==> src/rtl/mult_share_arbiter.sv <==
// Round-robin arbiter and sequencer sharing one serial-parallel Multiplier among NREQ requesters.
// Optional feature: define MULT_ZERO_BYPASS_EN to answer zero-operand requests without the Multiplier.
module mult_share_arbiter #(
    parameter int NREQ      = 4,
    parameter int W         = 32,
    parameter int START_HLD = 4,
    parameter int TIMEOUT   = 255
) (
    input  logic              clk,
    input  logic              rst,
    input  logic [NREQ-1:0]   req,
    input  logic [NREQ*W-1:0] mp_in,
    input  logic [NREQ*W-1:0] mc_in,
    output logic [NREQ-1:0]   gnt,
    output logic [NREQ-1:0]   rsp_valid,
    output logic              rsp_err,
    output logic [2*W-1:0]    rsp_prod,
    output logic              busy,
    output logic [W-1:0]      mul_mp,
    output logic [W-1:0]      mul_mc,
    output logic              mul_start,
    input  logic [2*W-1:0]    mul_p,
    input  logic              mul_done
);

    localparam int PW   = (NREQ > 1) ? $clog2(NREQ) : 1;
    localparam int CMAX = (TIMEOUT > START_HLD) ? TIMEOUT : START_HLD;
    localparam int CW   = $clog2(CMAX + 1);

    typedef enum logic [1:0] {IDLE, START, WAIT, RESP} state_t;

    state_t            state, state_d;
    logic [PW-1:0]     ptr, ptr_d;
    logic [CW-1:0]     cnt, cnt_d;
    logic [NREQ-1:0]   gnt_d, rsp_valid_d;
    logic              rsp_err_d, mul_start_d;
    logic [2*W-1:0]    rsp_prod_d;
    logic [W-1:0]      mul_mp_d, mul_mc_d;

    logic              found;
    logic [PW-1:0]     win, scan_idx;
    int                scan_int;
    logic [NREQ-1:0]   win_oh;
    logic [W-1:0]      win_mp, win_mc;

    // Round-robin scan: first requester at or after ptr, wrapping past NREQ-1.
    always_comb begin
        // NOTE: every combinational output gets a default before any branch, so no latch is inferred.
        found    = 1'b0;
        win      = ptr;
        scan_int = 0;
        scan_idx = '0;
        for (int k = 0; k < NREQ; k++) begin
            scan_int = int'(ptr) + k;
            if (scan_int >= NREQ) scan_int = scan_int - NREQ;
            scan_idx = PW'(scan_int);
            if (!found && req[scan_idx]) begin
                found = 1'b1;
                win   = scan_idx;
            end
        end
    end

    assign win_oh = NREQ'(1) << win;
    assign win_mp = mp_in[int'(win)*W +: W];
    assign win_mc = mc_in[int'(win)*W +: W];
    assign busy   = (state != IDLE);

    always_comb begin
        state_d     = state;
        ptr_d       = ptr;
        cnt_d       = cnt;
        gnt_d       = gnt;
        mul_mp_d    = mul_mp;
        mul_mc_d    = mul_mc;
        mul_start_d = mul_start;
        rsp_valid_d = rsp_valid;
        rsp_err_d   = rsp_err;
        rsp_prod_d  = rsp_prod;
        unique case (state)
            IDLE: begin
                if (found) begin
                    gnt_d    = win_oh;
                    mul_mp_d = win_mp;
                    mul_mc_d = win_mc;
                    ptr_d    = (win == PW'(NREQ-1)) ? '0 : win + 1'b1;
                    cnt_d    = '0;
`ifdef MULT_ZERO_BYPASS_EN
                    if (win_mp == '0 || win_mc == '0) begin
                        rsp_valid_d = win_oh;
                        rsp_prod_d  = '0;
                        rsp_err_d   = 1'b0;
                        state_d     = RESP;
                    end else begin
                        mul_start_d = 1'b1;
                        state_d     = START;
                    end
`else
                    mul_start_d = 1'b1;
                    state_d     = START;
`endif
                end
            end
            START: begin
                // cnt counts start cycles already spent high; the last one drops start.
                if (cnt == CW'(START_HLD-1)) begin
                    mul_start_d = 1'b0;
                    cnt_d       = '0;
                    state_d     = WAIT;
                end else begin
                    cnt_d = cnt + 1'b1;
                end
            end
            WAIT: begin
                if (mul_done) begin
                    rsp_prod_d  = mul_p;
                    rsp_err_d   = 1'b0;
                    rsp_valid_d = gnt;
                    state_d     = RESP;
                end else if (cnt == CW'(TIMEOUT)) begin
                    rsp_prod_d  = '0;
                    rsp_err_d   = 1'b1;
                    rsp_valid_d = gnt;
                    state_d     = RESP;
                end else begin
                    cnt_d = cnt + 1'b1;
                end
            end
            RESP: begin
                gnt_d       = '0;
                rsp_valid_d = '0;
                state_d     = IDLE;
            end
            default: state_d = IDLE;
        endcase
    end

    always_ff @(posedge clk) begin
        if (rst) begin
            state     <= IDLE;
            ptr       <= '0;
            cnt       <= '0;
            gnt       <= '0;
            mul_mp    <= '0;
            mul_mc    <= '0;
            mul_start <= 1'b0;
            rsp_valid <= '0;
            rsp_err   <= 1'b0;
            rsp_prod  <= '0;
        end else begin
            // NOTE: state registers use non-blocking assignment so every flop samples pre-edge values.
            state     <= state_d;
            ptr       <= ptr_d;
            cnt       <= cnt_d;
            gnt       <= gnt_d;
            mul_mp    <= mul_mp_d;
            mul_mc    <= mul_mc_d;
            mul_start <= mul_start_d;
            rsp_valid <= rsp_valid_d;
            rsp_err   <= rsp_err_d;
            rsp_prod  <= rsp_prod_d;
        end
    end

endmodule

==> config.mk <==
export PLATFORM = asap7
export DESIGN_NAME = mult_share_arbiter
export DESIGN_NICKNAME = d
export VERILOG_FILES = /design/src/rtl/mult_share_arbiter.sv
export SDC_FILE = /design/constraint.sdc
export NUM_CORES = 1
export LEC_CHECK = 0
export BUFFER_PORTS_ARGS = -buffer_cell BUFx2_ASAP7_75t_R
export CELL_PAD_IN_SITES_DETAIL_PLACEMENT = 2
export CELL_PAD_IN_SITES_GLOBAL_PLACEMENT = 2
export CORE_MARGIN = 0.5
export CORE_UTILIZATION = 30
export CORNER = BC
export CTS_CLUSTER_SIZE = 10
export DETAILED_ROUTE_END_ITERATION = 10
export PLACE_DENSITY = 0.95
export SKIP_LAST_GASP = 1
export SLEW_MARGIN = 20
export SYNTH_ARGS = -nofsm -noshare
export SYNTH_HDL_FRONTEND = slang
export SYNTH_SLANG_ARGS = --single-unit
==> constraint.sdc <==
# times in ps, capacitances in fF
create_clock -name clk -period 640 [get_ports clk]
set_clock_uncertainty 10 [all_clocks]
set_input_delay 96 -clock clk [delete_from_list [all_inputs] [get_ports clk]]
set_output_delay 96 -clock clk [all_outputs]
set_load 2 [all_outputs]
==> results.cfg, run 1 <==
[sta]
fin_crit_sh = 0.546
finalMaxSlewViolations = 0
setup_violations = 0
slew_headroom = 0.267
fmax_mhz = 2860
final_hold_viol_count = 0
rsz0062_at_grt = false
worst_slew_pin_slew_ps = 235
setup_tns_ps = 0
period_needed_ps = 349

[grt]
grt-ovfl-total = 0
grt_pass1_wl_um = 6050
groute.usage.overall = 0.112
grt_pass1_vias = 11100
grt_max_degree = 82

[cts]
cts.sinks = 150
cts_buffers = 17
clock-root-buffer = BUFx4
postCtsResizedCells = 0
cts_tree = done
clockBufferDepth = 2
holdBufCountCts = 0
clk_pin_slew_ps = 14
worstSkewPairLatency_ps = 64
cts_setup_buffers = 0
htree_levels = 4

[floorplan]
ios = 466
die_area_um2 = 435
die_w_um = 20.9
die_h_um = 20.9
core-area_um2 = 391
initial_utilization = 0.303
rows = 73

[synthesis]
syn_inst = 981
synth-main-ff-cell = DFFHQNx1
ys_top_cells_by_count = 266 x AND2x2, 150 x DFFHQNx1, 149 x INVx1
syn_area_per_cell_um2 = 0.121
synth_nets = 1308
ys_top_cells_by_area = DFFHQNx1 37%, AND2x2 20%, AO32x1 6.4%, OA21x2 6.0%, AO221x1 5.9%
synth_top_area_cell = DFFHQNx1
async_flop_share = 0
yosysMostFrequentCell = AND2x2
ys_seq_elements = 150
ys_seq_area_frac = 0.370
synth_area_um2 = 118
synth_warnings = 1
synth_cell_type_count = 32
synth_top_area_share = 0.370

[power_and_ir_drop]
cellPowerDensity_mw_per_mm2 = 7500
ir_drop_mv = 2.02
finalPower_mw = 1.18
leakagePower_nw = 104

[finish]
final_core_util = 0.403
syn_to_final_growth_pct = 33.0
drive_gt1_frac = 0.618
instances_no_fill = 1548
final_nets = 1716
diodes = 0
register_area_um2 = 43.7
n_fill_cell = 2484
multi_input_area_um2 = 60.9

[route]
dr.first_iter.drc_count = 297
postRouteAntennaNets = 0
vias = 11100
drc_errors = 0
drt-pass1-iter-count = 4
drt-vias-per-instance = 7.15
drt_wl_total_um = 4130
wl_per_cell_um = 2.67

[critical_path]
end_kind = flop
critical_path_required_ps = 691
cp-start-kind = flop
critPathTopFamily = compound AO/OA/AOI/OAI gates
crit_chain = INVx1, AO32x1, AO221x2, BUFx3, AND2x2, OA21x2, AO221x2
crit_path_max_incr_delay_ps = 75
slowest_stage = AO221x2
critPathArrivalTime_ps = 400
path_max_fanout = 71
path_class = flop to flop
path_common_cell = AO221x2
crit_buf_inv = 2

[min_path]
hp-class = flop to flop

[placed_design]
numPortBuffers = 465
dp_hpwl_um = 3110
routabilityCongestion = 0.565
dp.cells = 1516

[run]
max_cap_viol_count = 0

[status]
status = finished, final reports clean
[layer usage]
metal / vias to the layer above / wire length (µm) / global-route usage
M5: 2 / 505 / 0.0776
M2: 5738 / 1380 / 0.215
M4: 433 / 378 / 0.0438
M7: - / 0 / 0
M6: 0 / 0 / 0
M1: 4140 / - / -
M3: 750 / 1870 / 0.219
[cells by family (layout without fill, tap and decap cells)]
| family | after synthesis | count (layout) | share of synthesized area |
|---|---|---|---|
| buffers and inverters | 231 | 652 | 0.116 |
| AND/OR/NAND/NOR | 308 | 308 | 0.230 |
| XOR/XNOR | 2 | 2 | 0.00271 |
| AO/OA/AOI/OAI | 290 | 290 | 0.282 |
| flip-flops | 150 | 150 | 0.370 |
[registers in the layout, indices dropped and copies added, names as in the netlist]
signal and flops:
rsp_prod 64, state 2, rsp_valid 4, cnt 8
mul_mp 32, rsp_err 1, mul_mc 32, mul_start 1
ptr 2, gnt 4
[power breakdown]
group | total, mW | internal (mW) | switching [mW]
clock | 0.419 | 0.249 | 0.170
combinational | 0.344 | 0.186 | 0.157
sequential | 0.418 | 0.404 | 0.0131
total | 1.18 | 0.840 | 0.340
[final timing paths]
check                           depth (start not counted)                 start                 endpoint  slack (ps)
worst max-delay path                                    7   ptr[1]$_SDFFE_PP0P_  mul_mc[23]$_SDFFE_PP0P_         291
worst min-delay path                                    1  rsp_err$_SDFFE_PP0P_     rsp_err$_SDFFE_PP0P_          32
worst max register to register                          7   ptr[1]$_SDFFE_PP0P_  mul_mc[23]$_SDFFE_PP0P_         291
worst min register to register                          1  rsp_err$_SDFFE_PP0P_     rsp_err$_SDFFE_PP0P_          32
[final cells by class]
cell class,instances,share of cell area
clock inverters,9,0.0144
flip-flops and latches,150,0.278
clock buffers,23,0.0337
well taps,146,0.0270
inverters,149,0.0414
multi-input cells,600,0.387
repair buffers,471,0.219
[cell usage in the layout (no fill, tap or decap), types with 4 or more instances in the layout]
cell type       n
NOR2x1          5
AO221x2        18
BUFx2         466
OR3x1           7
AOI21x1         5
BUFx24          4
DFFHQNx1      150
AND3x1         10
AO32x1         65
BUFx3           6
AO21x1         68
NAND2x1         9
OAI22x1         6
AND2x2        266
CKINVDCx5p33    4
BUFx10         16
OA211x2         4
INVx1         149
AO221x1        47
OA21x2         70
[metrics by stage]
step	hold WS, ps	worst slack, ps	instance area (µm²)
after detailed placement	30.5	235	150
after floorplan	27.5	369	118
after CTS	30.7	297	157
after global routing	29.3	280	157
after global placement	29.3	238	150
final	31.9	291	157
No activity file was read; power rests on OpenSTA's default activity.
==> inputs of run 2 (changes only) <==
--- a/config.mk
+++ b/config.mk
@@ -9,11 +9,11 @@
 export CELL_PAD_IN_SITES_DETAIL_PLACEMENT = 2
 export CELL_PAD_IN_SITES_GLOBAL_PLACEMENT = 2
 export CORE_MARGIN = 0.5
-export CORE_UTILIZATION = 30
+export CORE_UTILIZATION = 25
 export CORNER = BC
 export CTS_CLUSTER_SIZE = 10
 export DETAILED_ROUTE_END_ITERATION = 10
-export PLACE_DENSITY = 0.95
+export PLACE_DENSITY = 0.86
 export SKIP_LAST_GASP = 1
 export SLEW_MARGIN = 20
 export SYNTH_ARGS = -nofsm -noshare
==> constraint.sdc (replaced) <==
# times in ps, capacitances in fF
create_clock -name clk -period 290 [get_ports clk]
set_clock_uncertainty 10 [all_clocks]
set_input_delay 43.5 -clock clk [delete_from_list [all_inputs] [get_ports clk]]
set_output_delay 43.5 -clock clk [all_outputs]
set_load 2 [all_outputs]
==> run 2 against run 1 <==
Largest power group unchanged. Setup slack got worse by 260 ps. Largest cell class unchanged. Register-to-register slack got worse by 260 ps. Critical endpoint is now rsp_prod[9]$_SDFFE_PP0P_. Clock-buffer cell count fell by 1. Non-clock buffer count rose by 150. First-iteration DRC count fell by 13%.
==> results.cfg, run 2 (synthesized netlist as in run 1, its figures left out) <==
[cts]
clock-root-buffer = BUFx8
htree_levels = 4
clk_pin_slew_ps = 14
clockBufferDepth = 2
cts_setup_buffers = 0
postCtsResizedCells = 0
worstSkewPairLatency_ps = 65
cts_buffers = 17
cts.sinks = 150
cts_tree = done

[floorplan]
die_area_um2 = 518
rows = 80
ios = 466
core-area_um2 = 469
die_h_um = 22.8
die_w_um = 22.8
initial_utilization = 0.252

[sta]
final_hold_viol_count = 0
finalMaxSlewViolations = 0
fin_hold_ws_ps = 6.29
fin_crit_sh = 0.905
worst_slew_pin_slew_ps = 171
slew_headroom = 0.466
setup_violations = 0
period_needed_ps = 262
fmax_mhz = 3810
rsz0062_at_grt = false
setup_tns_ps = 0

[route]
postRouteAntennaNets = 0
drt-vias-per-instance = 6.85
dr.first_iter.drc_count = 259
drc_errors = 0
vias = 11700
drt_wl_total_um = 4720
wl_per_cell_um = 2.76
drt-pass1-iter-count = 4

[placed_design]
numPortBuffers = 465
placed_area_um2 = 153
dp_hpwl_um = 3320
dp.cells = 1553
routabilityCongestion = 0.575

[critical_path]
path_class = flop to flop
end_kind = flop
critPathArrivalTime_ps = 307
cp-start-kind = flop
critical_path_required_ps = 334
ff2ff_setup_slack_ps = 28
path_max_fanout = 69

[grt]
grt-ovfl-total = 0
grt_max_degree = 74
grt_pass1_vias = 11600
grt_pass1_wl_um = 6590
groute.usage.overall = 0.106

[power_and_ir_drop]
cellPowerDensity_mw_per_mm2 = 16800
ir_drop_mv = 8.81
leakagePower_nw = 114
finalPower_mw = 2.87

[status]
status = finished, final reports clean

[finish]
final_common_cell = BUFx2
largest_reg_flops = 64
layout_common_cells = 593 x BUFx2, 266 x AND2x2, 150 x DFFHQNx1, 149 x INVx1, 70 x OA21x2
regMostFlops = rsp_prod
finish.instance_area_um2 = 171
top_regs = rsp_prod (64), mul_mc (32), mul_mp (32)
drive_gt1_frac = 0.655
syn_to_final_growth_pct = 44.5
final_nets = 1866
instances_no_fill = 1712
n_fill_cell = 2851
diodes = 0

[run]
max_cap_viol_count = 0

[min_path]
hp-class = primary input to flop
-- run 2: report_power, final --
group	leakage, nW	internal, mW	switching (mW)	total [mW]
Combinational	81.5	0.442	0.373	0.815
Sequential	24.5	0.895	0.0265	0.922
Clock	7.80	0.712	0.426	1.14
-- run 2: path summary, 6_finish.rpt --
kind	start	to	cells after the start
setup / recovery	cnt[1]$_SDFFE_PP0P_	rsp_prod[9]$_SDFFE_PP0P_	5
hold / removal	mp_in[30]	mul_mp[30]$_SDFFE_PP0P_	3
setup reg to reg	cnt[1]$_SDFFE_PP0P_	rsp_prod[9]$_SDFFE_PP0P_	5
hold reg to reg	rsp_err$_SDFFE_PP0P_	rsp_err$_SDFFE_PP0P_	1
-- run 2: timing repair --
item,4_1_cts,5_1_grt
hold buffers,113,14
setup endpoints to repair,0,0
hold endpoints to repair,113,14
-- run 2: layout make-up --
class                   instances  area (µm²)  area share
repair buffers                621        46.2       0.270
inverters                     149        6.52      0.0381
clock buffers                  22        6.81      0.0398
multi-input cells             600        60.9       0.356
well taps                     160        4.67      0.0273
flip-flops and latches        150        43.7       0.256
clock inverters                10        2.19      0.0128
-- run 2: per-layer routing --
metal	global-route usage	routed length [µm]	vias up
M4	0.0419	367	420
M3	0.220	2300	742
M5	0.0570	447	6
M2	0.202	1610	6120
M7	0	0	-
M6	0	0	4
M1	-	-	4440
-- run 2: critical path, stage by stage (launching register included) --
cell and delay, ps:
DFFHQNx1 52, OR5x1 47, OA21x2 26, OR2x6 30, AO32x1 42, AND2x2 15
-- run 2: per-stage QoR --
step	util	setup slack, ps
after floorplan	-	65.3
after global placement	0.326	31.7
after detailed placement	0.326	31.4
after CTS	0.363	45.5
after global routing	0.365	23.4
final	0.365	27.5
==> inputs of run 3 (changes only) <==
--- a/config.mk
+++ b/config.mk
@@ -5,15 +5,15 @@
 export SDC_FILE = /design/constraint.sdc
 export NUM_CORES = 1
 export LEC_CHECK = 0
-export BUFFER_PORTS_ARGS = -buffer_cell BUFx2_ASAP7_75t_R
 export CELL_PAD_IN_SITES_DETAIL_PLACEMENT = 2
 export CELL_PAD_IN_SITES_GLOBAL_PLACEMENT = 2
 export CORE_MARGIN = 0.5
-export CORE_UTILIZATION = 25
+export CORE_UTILIZATION = 33
 export CORNER = BC
 export CTS_CLUSTER_SIZE = 10
 export DETAILED_ROUTE_END_ITERATION = 10
-export PLACE_DENSITY = 0.86
+export DONT_BUFFER_PORTS = 1
+export PLACE_DENSITY = 0.85
 export SKIP_LAST_GASP = 1
 export SLEW_MARGIN = 20
 export SYNTH_ARGS = -nofsm -noshare
==> run 3 against run 2 <==
The flow now finishes with violations (negative setup slack). Flip-flop and latch count did not move. Maximum frequency fell by 13%. First-iteration DRC count rose by 8.5%. Wire length fell by 3.6%.
==> results.cfg, run 3 (synthesized netlist as in run 1, its figures left out) <==
[status]
status = finished with violations
violations = negative setup slack

[power_and_ir_drop]
p_clk_frac = 0.341
seqPwrFrac = 0.355
switching_share = 0.295
p_sw_mw = 0.767
leakagePower_nw = 100
cellPowerDensity_mw_per_mm2 = 17500
power.internal_mw = 1.83
ir_drop_mv = 5.60
power.share.combinational = 0.304

[critical_path]
critPathTopFamily = simple AND/OR/NAND/NOR gates
cp-start-kind = flop
critical_path_required_ps = 341
end_kind = flop
path_class = flop to flop
crit_buf_inv = 2
crit_chain = OR5x1, OA21x2, OR2x6, AO32x1, BUFx2, AND2x2, BUFx2
path_max_fanout = 69
crit_path_max_incr_delay_ps = 56
path_common_cell = BUFx2
slowest_stage = DFFHQNx2
critPathArrivalTime_ps = 351

[cts]
worstSkewPairLatency_ps = 65
clockBufferDepth = 2
cts.sinks = 150
cts_buffers = 17
clock-root-buffer = BUFx4
clk_pin_slew_ps = 16
cts_tree = done
htree_levels = 4

[grt]
grt_pass1_vias = 10300
grt_max_degree = 75
grt-ovfl-total = 0
grt_pass1_wl_um = 5870
groute.usage.overall = 0.122

[route]
dr.first_iter.drc_count = 281
drt-m2-wl_um = 1370
wl_m3_um = 2210
drt_wl_total_um = 4550
drc_errors = 0
drt-vias-per-instance = 7.64
postRouteAntennaNets = 0
wl_per_cell_um = 3.20
drt-pass1-iter-count = 9
wl_m4_um = 523
vias = 10900
top_layer = M7

[finish]
syn_to_final_growth_pct = 25.4
diodes = 0
instances_no_fill = 1423
finish.instance_area_um2 = 148
drive_gt1_frac = 0.585
regMostFlops = rsp_prod
top_regs = rsp_prod (64), mul_mc (32), mul_mp (32)
largest_reg_flops = 64
final_common_cell = BUFx2
final_nets = 1599
layout_common_cells = 334 x BUFx2, 263 x AND2x2, 149 x INVx1, 148 x DFFHQNx1, 70 x OA21x2

[placed_design]
dp.cells = 1059
routabilityCongestion = 0.561
numPortBuffers = 0
placed_area_um2 = 118
dp_hpwl_um = 2580

[floorplan]
initial_utilization = 0.337
die_h_um = 19.9
ios = 466
die_area_um2 = 397
die_w_um = 19.9
core-area_um2 = 351
rows = 69

[sta]
worst_slack_ps = -10.0
final_hold_viol_count = 0
slew_headroom = 0.337
finalMaxSlewViolations = 0
worst_slew_pin_slew_ps = 212
fin_crit_sh = 1.03
period_needed_ps = 300
setup_violations = 2
fmax_mhz = 3330
rsz0062_at_grt = true

[run]
max_cap_viol_count = 0

[min_path]
hp-class = primary input to flop
run 3: cell types whose count changed in the layout (fill, tap and decap cells not counted), sizes merged:
| cell | previous run | this run |
|---|---|---|
| INV | 154 | 155 |
| CKINVDC | 5 | 2 |
| BUF | 643 | 378 |
run 3: power by group through the flow:
stage               registers (mW)  clock network, mW  logic (mW)
floorplan                    0.939                  0       0.556
global placement             0.944                  0       0.580
detailed placement           0.945                  0       0.586
CTS                          0.921              0.887       0.680
global route                 0.925              0.917       0.822
finish                       0.924              0.888       0.791
run 3: path summary, 6_finish.rpt:
kind | endpoint | slack, ps | startpoint | cells after the start
setup / recovery | rsp_prod[17]$_SDFFE_PP0P_ | -10 | cnt[0]$_SDFFE_PP0P_ | 7
setup reg to reg | rsp_prod[17]$_SDFFE_PP0P_ | -10 | cnt[0]$_SDFFE_PP0P_ | 7
hold / removal | rsp_prod[58]$_SDFFE_PP0P_ | 7 | mul_p[58] | 4
hold reg to reg | rsp_valid[1]$_SDFFE_PP0P_ | 40 | rsp_valid[1]$_SDFFE_PP0P_ | 2
run 3: worst reg2reg max path: cells and delay by family (launching register included):
kind / cells / stage delay, ps
flops: 1 / 56
compound gates: 2 / 115
simple gates: 3 / 86
buf+inv: 2 / 29
run 3: stage by stage:
step / TNS, ps / hold WS [ps] / total power, mW / setup slack (ps) / util
after floorplan: 0 / 27.5 / 1.50 / 65.3 / -
after detailed placement: 0 / 28.9 / 1.53 / 30.7 / 0.335
after global placement: 0 / 28.8 / 1.52 / 34.9 / 0.335
after CTS: 0 / -16.5 / 2.49 / 15.3 / 0.399
final: -19.4 / 7.23 / 2.60 / -10.0 / 0.423
after global routing: -84.6 / 2.38 / 2.66 / -8.64 / 0.423
run 3: per-layer routing:
metal  GRT usage  vias to the layer above
M1             -                     3906
M2         0.222                     5696
M3         0.252                      891
M4        0.0592                      371
M5        0.0625                        2
M6             0                        2
M7             0                        -
run 3: repair_timing:
item,4_1_cts,5_1_grt
gates resized for setup,0,8
endpoints found under the hold margin,140,37
setup buffers,0,1
hold buffers,220,111
endpoints found under the setup margin,0,7
run 3: final cells by class:
cell class,instances,area (µm²)
Clock buffer,24,5.13
Clock inverter,8,1.28
Fill cell,2250,203
Inverter,149,6.52
Multi-Input combinational cell,600,61.1
Sequential cell,150,43.8
Tap cell,138,4.02
Timing Repair Buffer,354,26.6
